### src/rtl/mb_crc_serdes.sv
`default_nettype none
// ---------------------------------------------------------------------------
// mb_crc_serdes : CRC-protected serializer (TX) and independent checking
//                 deserializer (RX), serial LFSR CRC, MSB first.  Rev 1.0
// ---------------------------------------------------------------------------
module mb_crc_serdes #(
  parameter int               DATA_W = 8,
  parameter int               CRC_W  = 3,
  parameter logic [CRC_W-1:0] POLY   = 3'b011
) (
  input  logic              CLK,
  input  logic              CLR,
  input  logic              Load,
  input  logic [DATA_W-1:0] Data_in,
  output logic              Busy,
  output logic              Data_out,
  output logic              Tx_done,
  input  logic              Rx_en,
  input  logic              Serial_In,
  output logic [DATA_W-1:0] Rx_data,
  output logic              Rx_done,
  output logic              ERROR
);

  localparam int FRAME_W = DATA_W + CRC_W;
  localparam int CNT_W   = $clog2(FRAME_W + 1);
  localparam logic [CNT_W-1:0] DATA_LAST  = CNT_W'(DATA_W);
  localparam logic [CNT_W-1:0] CRC_LAST   = CNT_W'(CRC_W);
  localparam logic [CNT_W-1:0] CRC_PRE    = CNT_W'(CRC_W - 1);
  localparam logic [CNT_W-1:0] FRAME_LAST = CNT_W'(FRAME_W - 1);

  typedef enum logic [1:0] {IDLE, DATA, CRC} tx_state_t;

  function automatic logic [CRC_W-1:0] crc_step(input logic [CRC_W-1:0] crc,
                                                input logic din);
    logic fb;
    fb = crc[CRC_W-1] ^ din;
    crc_step = {crc[CRC_W-2:0], 1'b0} ^ (fb ? POLY : '0);
  endfunction

  tx_state_t         tx_state;
  logic [DATA_W-1:0] tx_shift;
  logic [CRC_W-1:0]  tx_crc;
  logic [CNT_W-1:0]  tx_cnt;
  logic              tx_accept;

  // The closing edge of the last CRC bit also accepts a new frame, so
  // back-to-back frames run with no idle gap.
  assign tx_accept = Load && ((tx_state == IDLE) ||
                              (tx_state == CRC && tx_cnt == CRC_LAST));

  always_ff @(posedge CLK or negedge CLR) begin
    if (!CLR) begin
      tx_state <= IDLE;
      tx_shift <= '0;
      tx_crc   <= '0;
      tx_cnt   <= '0;
      Busy     <= 1'b0;
      Data_out <= 1'b0;
      Tx_done  <= 1'b0;
    end else begin
      Tx_done <= 1'b0;
      if (tx_accept) begin
        // First payload bit goes out immediately; tx_cnt counts bits emitted.
        tx_state <= DATA;
        Busy     <= 1'b1;
        Data_out <= Data_in[DATA_W-1];
        tx_shift <= {Data_in[DATA_W-2:0], 1'b0};
        tx_crc   <= crc_step('0, Data_in[DATA_W-1]);
        tx_cnt   <= CNT_W'(1);
      end else begin
        case (tx_state)
          IDLE: begin
            Busy     <= 1'b0;
            Data_out <= 1'b0;
          end
          DATA: begin
            if (tx_cnt == DATA_LAST) begin
              tx_state <= CRC;
              Data_out <= tx_crc[CRC_W-1];
              tx_crc   <= {tx_crc[CRC_W-2:0], 1'b0};
              tx_cnt   <= CNT_W'(1);
            end else begin
              Data_out <= tx_shift[DATA_W-1];
              tx_shift <= {tx_shift[DATA_W-2:0], 1'b0};
              tx_crc   <= crc_step(tx_crc, tx_shift[DATA_W-1]);
              tx_cnt   <= tx_cnt + 1'b1;
            end
          end
          CRC: begin
            if (tx_cnt == CRC_LAST) begin
              tx_state <= IDLE;
              Busy     <= 1'b0;
              Data_out <= 1'b0;
              tx_cnt   <= '0;
            end else begin
              Data_out <= tx_crc[CRC_W-1];
              tx_crc   <= {tx_crc[CRC_W-2:0], 1'b0};
              tx_cnt   <= tx_cnt + 1'b1;
              Tx_done  <= (tx_cnt == CRC_PRE);
            end
          end
          default: begin
            tx_state <= IDLE;
            Busy     <= 1'b0;
            Data_out <= 1'b0;
          end
        endcase
      end
    end
  end

  logic [CNT_W-1:0]  rx_cnt;
  logic [CRC_W-1:0]  rx_crc;
  logic [CRC_W-1:0]  rx_next;
  logic [DATA_W-1:0] rx_shift;

  assign rx_next = crc_step(rx_crc, Serial_In);

  // A good frame (payload followed by its CRC) leaves a zero remainder.
  always_ff @(posedge CLK or negedge CLR) begin
    if (!CLR) begin
      rx_cnt   <= '0;
      rx_crc   <= '0;
      rx_shift <= '0;
      Rx_data  <= '0;
      Rx_done  <= 1'b0;
      ERROR    <= 1'b0;
    end else begin
      Rx_done <= 1'b0;
      if (Rx_en) begin
        if (rx_cnt < DATA_LAST) begin
          rx_shift <= {rx_shift[DATA_W-2:0], Serial_In};
        end
        if (rx_cnt == FRAME_LAST) begin
          Rx_done <= 1'b1;
          Rx_data <= rx_shift;
          ERROR   <= (rx_next != '0);
          rx_cnt  <= '0;
          rx_crc  <= '0;
        end else begin
          rx_cnt <= rx_cnt + 1'b1;
          rx_crc <= rx_next;
        end
      end
    end
  end

endmodule
`default_nettype wire

### config.mk
export PLATFORM = ihp-sg13g2
export DESIGN_NAME = mb_crc_serdes
export DESIGN_NICKNAME = d
export VERILOG_FILES = /design/src/rtl/mb_crc_serdes.sv
export SDC_FILE = /design/constraint.sdc
export NUM_CORES = 1
export LEC_CHECK = 0
export BUFFER_PORTS_ARGS = -buffer_cell sg13g2_buf_4
export CORE_ASPECT_RATIO = 1.4
export CORE_MARGIN = 35
export CORE_UTILIZATION = 50
export CTS_CLUSTER_DIAMETER = 40
export DETAILED_ROUTE_END_ITERATION = 10
export PLACE_DENSITY_LB_ADDON = 0.12
export SETUP_SLACK_MARGIN = 0.02
export SYNTH_ARGS = -nofsm -noshare
export SYNTH_HDL_FRONTEND = slang
export SYNTH_SLANG_ARGS = --single-unit
export TNS_END_PERCENT = 5
### constraint.sdc
create_clock -name CLK -period 3 [get_ports CLK]
set_clock_uncertainty 0.15 [all_clocks]
set_input_delay 0.9 -clock CLK [delete_from_list [all_inputs] [get_ports CLK]]
set_output_delay 0.9 -clock CLK [all_outputs]
set_load 0.005 [all_outputs]
==> flow_summary.rst, run 1 <==
.. list-table::
   :header-rows: 1

   * - Metric
     - Value
   * - Static Leak
     - 205 nW
   * - Fraction of final layout cells sized beyond drive strength 1
     - 0.167
   * - CTS tree
     - done
   * - Floorplan row count
     - 26
   * - Metal3 track demand over resource in global routing
     - 0.0498
   * - Highest achievable clock rate
     - 0.525 GHz
   * - Fin nets
     - 245
   * - Total global routing track utilization
     - 0.0363
   * - Count of input and output buffers
     - 25
   * - Data required time of the critical path
     - 2.96 ns
   * - Final setup fails
     - 0
   * - Post-Syn Instances
     - 191
   * - Count of buffers added by post-CTS timing repair for setup
     - 0
   * - Pin slew with the least headroom to its limit
     - 0.442 ns
   * - Number of buffers inserted by hold repair at cts
     - 0
   * - Number of antenna violations at the first check in global routing
     - 0
   * - Critical path class
     - in -> reg
   * - Core Footprint
     - 7170 um2
   * - Fill count
     - 384
   * - Final hold viol count
     - 0
   * - Number of levels the H-tree was split into
     - 3
   * - Metal4 demand-to-capacity share in global routing
     - 0
   * - Area taken by flip-flops and latches
     - 2160 um2
   * - Wire length on Metal2
     - 3710 um
   * - Worst Path Arrival
     - 1.87 ns
   * - Deepest clock path buffer count
     - 2
   * - Detailed-route wire length per cell
     - 26.4 um
   * - Mean instance size in the synthesized netlist
     - 19.7 um2
   * - Initial core utilization
     - 0.525
   * - Metal2 demand-to-capacity share in global routing
     - 0.101
   * - Warnings, synthesis
     - 1
   * - Most common library cell in the layout ignoring fill and taps
     - sg13g2_dfrbpq_1
   * - Number of clock buffers inserted by TritonCTS
     - 9
   * - Worst-case hold slack
     - 0.145 ns
   * - Tap Count
     - 0
   * - Count of inserted antenna diode cells
     - 0
   * - First-pass GRT wire length
     - 9700 um
   * - Clock transition at the register clock pins on the worst setup and hold paths after CTS
     - 0.04 ns
   * - Routability Congestion
     - 0.483
   * - Most frequent cells in the layout
     - 44 x sg13g2_dfrbpq_1, 34 x sg13g2_buf_4, 28 x sg13g2_mux2_1
   * - Launching element type of the critical path
     - primary input
   * - Pin count of the biggest net entering global routing
     - 9
   * - Die H
     - 173 um
   * - Number of antenna-violating nets in the routed design
     - 0
   * - Via count of the first global-routing pass
     - 1498
   * - Chip Width
     - 143 um
   * - First-pass iteration count of the detailed router
     - 4
   * - Post-layout power
     - 2.08 mW
   * - Class of the worst hold path
     - reg -> reg
   * - Number of gates resized after cts
     - 0
   * - Top-area cell type share of the netlist area
     - 0.573
   * - Via count
     - 1444
   * - Number of max-cap violations
     - 0
   * - Sequential cell area fraction in the yosys report
     - 0.573
   * - Routed wire length
     - 6190 um
   * - Final sum of negative setup slack
     - 0 ns
   * - Clock Sink Count
     - 44
   * - Boundary pin count
     - 26
   * - Detailed-routed wire length on Metal4
     - 53 um
   * - HPWL reported at the end of detailed placement
     - 4970 um
   * - Congestion Overflow GR
     - 0
   * - Synth Register Bits
     - 44
   * - Cell types occupying the most area after synthesis
     - sg13g2_dfrbpq_1 57%, sg13g2_mux2_1 13%, sg13g2_o21ai_1 5.3%
   * - Largest fanout on the critical path
     - 8
   * - Crit end category
     - flip-flop
   * - Post-synth top area cell
     - sg13g2_dfrbpq_1
   * - Period minus WS final
     - 1.91 ns
   * - Die area
     - 24700 um2
   * - Synth Cell Area
     - 3760 um2
   * - Outcome
     - completed
   * - Drt drc
     - 0
   * - Max-slew headroom
     - 0.824
   * - Via/cell ratio
     - 6.17
   * - Peak-usage layer in the global routing report
     - Metal2
   * - Power density over the cells
     - 484 nW/um2
   * - Metal3 routed wirelength
     - 2420 um
   * - Combined area of the multi-input logic cells
     - 1460 um2
   * - Netlist cell types
     - 28
   * - Iteration-0 DRC Markers
     - 92
   * - Setup repair after global routing missed its margin
     - false
   * - Number of nets in the synthesized netlist
     - 204
   * - Buffer cell driving the clock tree root
     - sg13g2_buf_4
   * - Final clock period utilization by the worst path
     - 0.636
   * - Peak supply drop
     - 3.38 mV
   * - Pins over their fanout limit
     - 0
   * - Synthesis-to-layout area growth
     - 13.8%
   * - Max-slew violation total from the final report
     - 0
   * - Clock latency reported for the late side of the worst-skew pair
     - 0.23 ns
per-stage QoR:
step | utilization | std cells | area, um2 | setup slack (ns)
6_report | 0.598 | 234 | 4290 | 1.09
5_1_grt | 0.598 | 234 | 4290 | 1.01
4_1_cts | 0.598 | 234 | 4290 | 1.10
3_5_place_dp | 0.576 | 221 | 4130 | 0.857
3_3_place_gp | 0.576 | 221 | 4130 | 0.879
2_1_floorplan | - | 191 | 3760 | 1.18
Yosys cell counts:
library cell     count
sg13g2_dfrbpq_1     44
sg13g2_and2_1        1
sg13g2_nor2b_1       4
sg13g2_nand2_1      12
sg13g2_nor3_1        7
sg13g2_nor2b_2       1
sg13g2_buf_1         4
sg13g2_nand3b_1      2
sg13g2_nand2_2       2
sg13g2_a221oi_1      2
sg13g2_nor2_1        9
sg13g2_nand3_1       9
sg13g2_nand2b_2      1
sg13g2_nor4_1        1
sg13g2_nand2b_1      6
sg13g2_mux2_1       28
sg13g2_xor2_1        1
sg13g2_buf_4         2
sg13g2_o21ai_1      22
sg13g2_mux2_2        1
sg13g2_inv_1        12
sg13g2_a21oi_1      10
sg13g2_buf_8         1
sg13g2_and4_1        1
sg13g2_or2_1         1
sg13g2_xnor2_1       4
sg13g2_a22oi_1       1
sg13g2_a21o_1        2
cell type report:
cell class,instances,area share
clock buffers,9,0.0305
flip-flops and latches,44,0.503
inverters,12,0.0152
repair buffers,37,0.105
multi-input cells,128,0.341
clock inverters,4,0.00508
worst paths after layout:
kind	depth (start not counted)	endpoint	slack [ns]	start
worst max-delay path	5	Rx_data[3]	1.09	Rx_en
worst min-delay path	2	tx_shift[1]	0.14	tx_shift[1]
worst max register to register	5	tx_shift[4]	1.52	tx_cnt[1]
worst min register to register	2	tx_shift[1]	0.14	tx_shift[1]
max in group asynchronous	3	tx_shift[6]	1.43	CLR
min in group asynchronous	1	ERROR	0.72	CLR
critical path, cell delays in order:
cell	delay (ns)
sg13g2_buf_4	0.07
sg13g2_nand2_1	0.08
sg13g2_nor4_1	0.33
sg13g2_buf_1	0.27
sg13g2_mux2_1	0.20
report_power, final:
| part | total [mW] | switching [mW] | internal (mW) |
|---|---|---|---|
| clock | 0.241 | 0.126 | 0.114 |
| combinational | 0.575 | 0.251 | 0.324 |
| sequential | 1.26 | 0.117 | 1.14 |
flip-flops by register name (all words and copies together), names as in the netlist:
register	count
rx_shift	8
ERROR	1
Rx_data	8
tx_cnt	4
Data_out	1
tx_crc	3
rx_crc	3
tx_shift	7
Rx_done	1
tx_state	2
rx_cnt	4
Tx_done	1
Busy	1
cells by family after synthesis:
kind of cell / share of synthesized area
simple gates: 0.134
flops: 0.573
compound gates: 0.0944
mux: 0.140
buf+inv: 0.0390
xor+xnor: 0.0193
layer usage:
layer | vias up | share of wire
Metal1 | 785 | -
Metal2 | 645 | 0.60
Metal3 | 14 | 0.39
Metal4 | 0 | 0.0086
Metal5 | - | 0
No activity file was read; power rests on OpenSTA's default activity.
==> run 2, diff against run 1 <==
- ABC_AREA: unset -> 1
- clock period: 3 -> 1.7 ns (I/O delays scaled with it)
==> run 2 against run 1 <==
Effect of this change: die area down 2.7%; total power is 72% higher; non-clock buffer count increased by 2; clock power rose by 75%; clock-buffer cell count did not move; area after synthesis down 4.9%; sequential share of layout area is 1.8 points higher; flip-flop and latch count did not move; cell count is 10% higher; critical path depth up 2; register-to-register slack worse by 1.1 ns; highest routed layer unchanged.
==> flow_summary.rst, run 2 <==
.. list-table::
   :header-rows: 1

   * - Metric
     - Value
   * - Highest achievable clock rate
     - 0.758 GHz
   * - Number of antenna-violating nets in the routed design
     - 0 (unchanged)
   * - Drt drc
     - 0 (unchanged)
   * - Number of max-cap violations
     - 0 (unchanged)
   * - Max-slew violation total from the final report
     - 0 (unchanged)
   * - Detailed-route wire length per cell
     - 23.3 um (was 26.4 um)
   * - Max-slew headroom
     - 0.893 (was 0.824)
   * - Switching power of the nets
     - 915 uW (was 495 uW)
   * - Largest fanout on the critical path
     - 8 (unchanged)
   * - Clock latency reported for the late side of the worst-skew pair
     - 0.22 ns (was 0.23 ns)
   * - Die H
     - 170 um (was 173 um)
   * - Count of inserted antenna diode cells
     - 0 (unchanged)
   * - Warnings, synthesis
     - 1 (unchanged)
   * - Number of gates resized after cts
     - 0 (unchanged)
   * - Relative contribution of the clock network to total power
     - 0.118 (was 0.116)
   * - Number of nets in the synthesized netlist
     - 224 (was 204)
   * - Final clock period utilization by the worst path
     - 0.776
   * - Wire length on Metal2
     - 3340 um (was 3710 um)
   * - Worst-case hold slack
     - 0.143 ns (was 0.145 ns)
   * - Congestion Overflow GR
     - 0 (unchanged)
   * - Leading cell type by number of instances after synthesis
     - sg13g2_dfrbpq_1 (unchanged)
   * - Buffer cell driving the clock tree root
     - sg13g2_buf_4 (unchanged)
   * - Period minus WS final
     - 1.32 ns
   * - Tap Count
     - 0 (unchanged)
   * - Start point of the critical path
     - tx_cnt[1] (was Rx_en)
   * - Deepest clock path buffer count
     - 2 (unchanged)
   * - Core Footprint
     - 6710 um2 (was 7170 um2)
   * - Sw Share
     - 0.257 (was 0.239)
   * - Static Leak
     - 187 nW (was 205 nW)
   * - Pins over their fanout limit
     - 0 (unchanged)
   * - Cell types occupying the most area after synthesis
     - sg13g2_dfrbpq_1 60%, sg13g2_o21ai_1 6.1%, sg13g2_inv_1 5.0% (was sg13g2_dfrbpq_1 57%, sg13g2_mux2_1 13%, sg13g2_o21ai_1 5.3%)
   * - Total global routing track utilization
     - 0.0350 (was 0.0363)
   * - Largest registers
     - Rx_data: 8 flops, rx_shift: 8 flops, tx_shift: 7 flops (unchanged)
   * - Synthesis-to-layout area growth
     - 15.6% (was 13.8%)
   * - Synth Register Bits
     - 44 (unchanged)
   * - Reg power frac
     - 0.614 (was 0.607)
   * - Via count
     - 1528 (was 1444)
   * - Routability Congestion
     - 0.496 (was 0.483)
   * - Clock Sink Count
     - 44 (unchanged)
   * - Initial core utilization
     - 0.533 (was 0.525)
   * - Launch instance of the worst register-to-register path
     - tx_cnt[1] (unchanged)
   * - Final sum of negative setup slack
     - 0 ns (unchanged)
   * - Most common library cells after synthesis
     - 44 x sg13g2_dfrbpq_1, 33 x sg13g2_inv_1, 24 x sg13g2_o21ai_1 (was 44 x sg13g2_dfrbpq_1, 28 x sg13g2_mux2_1, 22 x sg13g2_o21ai_1)
   * - Synth Cell Area
     - 3580 um2 (was 3760 um2)
   * - Highest cell delay on the worst timing path
     - 0.23 ns (was 0.33 ns)
   * - Final design area excluding fillers
     - 4140 um2 (was 4290 um2)
   * - Count of buffers added by post-CTS timing repair for setup
     - 0 (unchanged)
   * - Cell family contributing the most delay on the critical path
     - compound AO/OA/AOI/OAI gates (was simple AND/OR/NAND/NOR gates)
   * - Worst Path Arrival
     - 1.26 ns (was 1.87 ns)
   * - Via count of the first global-routing pass
     - 1523 (was 1498)
   * - Power share of the combinational group
     - 0.267 (was 0.277)
   * - Worst path bufs/invs
     - 2 (unchanged)
   * - Outcome
     - completed (unchanged)
   * - Routed wire length
     - 6010 um (was 6190 um)
   * - First-pass GRT wire length
     - 9390 um (was 9700 um)
   * - Post-layout power
     - 3.57 mW (was 2.08 mW)
   * - Iteration-0 DRC Markers
     - 78 (was 92)
   * - Boundary pin count
     - 26 (unchanged)
   * - Pin count of the biggest net entering global routing
     - 9 (unchanged)
   * - CP cell instances
     - nand2_1 -> inv_1 -> nand2_2 -> a21oi_1 -> buf_1 -> a22oi_1 -> o21ai_1 (was buf_4 -> nand2_1 -> nor4_1 -> buf_1 -> mux2_1)
   * - Sequential cell area fraction in the yosys report
     - 0.602 (was 0.573)
   * - Pin slew with the least headroom to its limit
     - 0.268 ns (was 0.442 ns)
   * - Via/cell ratio
     - 5.92 (was 6.17)
   * - Number of clock buffers inserted by TritonCTS
     - 9 (unchanged)
   * - CTS tree
     - done (unchanged)
   * - Top_reg_cell synth
     - sg13g2_dfrbpq_1 (unchanged)
   * - Critical path class
     - reg -> reg (was in -> reg)
   * - Floorplan row count
     - 25 (was 26)
   * - Most frequent cells in the layout
     - 44 x sg13g2_dfrbpq_1, 37 x sg13g2_inv_1, 34 x sg13g2_buf_4 (was 44 x sg13g2_dfrbpq_1, 34 x sg13g2_buf_4, 28 x sg13g2_mux2_1)
   * - Power density over the cells
     - 862 nW/um2 (was 484 nW/um2)
   * - Top-area cell type share of the netlist area
     - 0.602 (was 0.573)
   * - Fraction of final layout cells sized beyond drive strength 1
     - 0.205 (was 0.167)
   * - Die area
     - 24100 um2 (was 24700 um2)
   * - Post-synth top area cell
     - sg13g2_dfrbpq_1 (unchanged)
   * - Count of input and output buffers
     - 25 (unchanged)
   * - HPWL reported at the end of detailed placement
     - 4710 um (was 4970 um)
   * - Fin nets
     - 269 (was 245)
   * - Post-Layout Cell Count
     - 258 (was 234)
   * - Crit end category
     - flip-flop (unchanged)
   * - DP Area
     - 3980 um2 (was 4130 um2)
   * - Mean instance size in the synthesized netlist
     - 17.0 um2 (was 19.7 um2)
   * - Clock transition at the register clock pins on the worst setup and hold paths after CTS
     - 0.04 ns (about the same)
   * - Hold Startpoint
     - rx_shift[7] (was tx_shift[1])
   * - Number of buffers inserted by hold repair at cts
     - 0 (unchanged)
   * - Number of levels the H-tree was split into
     - 3 (unchanged)
   * - Class of the worst hold path
     - reg -> reg (unchanged)
   * - First-pass iteration count of the detailed router
     - 4 (unchanged)
   * - Peak supply drop
     - 14.5 mV (was 3.38 mV)
   * - Final setup fails
     - 0 (unchanged)
   * - Final hold viol count
     - 0 (unchanged)
   * - Netlist cell types
     - 26 (was 28)
   * - Detailed-routed wire length on Metal4
     - 96 um (was 53 um)
   * - Setup repair after global routing missed its margin
     - false (unchanged)
   * - Chip Width
     - 142 um (was 143 um)
   * - Post-Syn Instances
     - 211 (was 191)
   * - Pint
     - 2.65 mW (was 1.58 mW)
   * - Number of antenna violations at the first check in global routing
     - 0 (unchanged)
   * - Metal3 routed wirelength
     - 2560 um (was 2420 um)
   * - Placed cell count
     - 245 (was 221)
   * - Slowest stage cell, crit path
     - sg13g2_dfrbpq_1 (was sg13g2_nor4_1)
   * - Most common library cell in the layout ignoring fill and taps
     - sg13g2_dfrbpq_1 (unchanged)
   * - Launching element type of the critical path
     - flip-flop (was primary input)
   * - Data required time of the critical path
     - 1.65 ns (was 2.96 ns)
==> run 2: worst paths after layout <==
path / endpoint / slack, ns / cells past startpoint
worst max-delay path: tx_shift[2] / 0.38 / 7
worst min-delay path: rx_shift[7] / 0.14 / 2
worst max register to register: tx_shift[2] / 0.38 / 7
worst min register to register: rx_shift[7] / 0.14 / 2
max in group asynchronous: Busy / 0.70 / 3
min in group asynchronous: rx_shift[2] / 0.35 / 1
==> run 2: per-stage QoR <==
| stage | setup slack [ns] | util |
|---|---|---|
| finish | 0.381 | 0.616 |
| global route | 0.284 | 0.616 |
| CTS | 0.392 | 0.616 |
| detailed placement | 0.211 | 0.594 |
| global placement | 0.270 | 0.594 |
| floorplan | 0.439 | - |
==> run 2: layout make-up <==
class                   instances  area (um2)
inverters                      35         194
repair buffers                 39         466
clock buffers                   9         131
fillers                       340        2580
clock inverters                 4        21.8
flip-flops and latches         44        2160
multi-input cells             127        1170
==> run 2: kinds of logic after synthesis <==
kind of cell	count (synthesis)	share of synthesized area
AOI/OAI and AO/OA	49	0.131
xor gates and xnor gates	3	0.0122
buffers and inverters	40	0.0715
DFF	44	0.602
muxes	1	0.00558
and+or+nand+nor	74	0.178
==> run 2: worst min-delay path: cells and delay by family, from the launching register on <==
family	cells	cell delay, ns
compound gates	1	0.04
flops	1	0.18
simple gates	1	0.04
==> run 2: power groups by stage <==
stage / clock [mW] / sequential [mW] / combinational [mW]
3_5_place_dp: 0 / 2.21 / 0.962
3_3_place_gp: 0 / 2.19 / 0.917
5_1_grt: 0.469 / 2.22 / 1.08
2_1_floorplan: 0 / 2.17 / 0.631
6_report: 0.422 / 2.19 / 0.953
4_1_cts: 0.437 / 2.19 / 0.968
==> run 2: layer usage <==
metal,GRT usage,part of all wire,vias up
Metal1,-,-,808
Metal2,0.0895,0.56,683
Metal3,0.0541,0.43,37
Metal4,0,0.016,0
Metal5,0,0,-
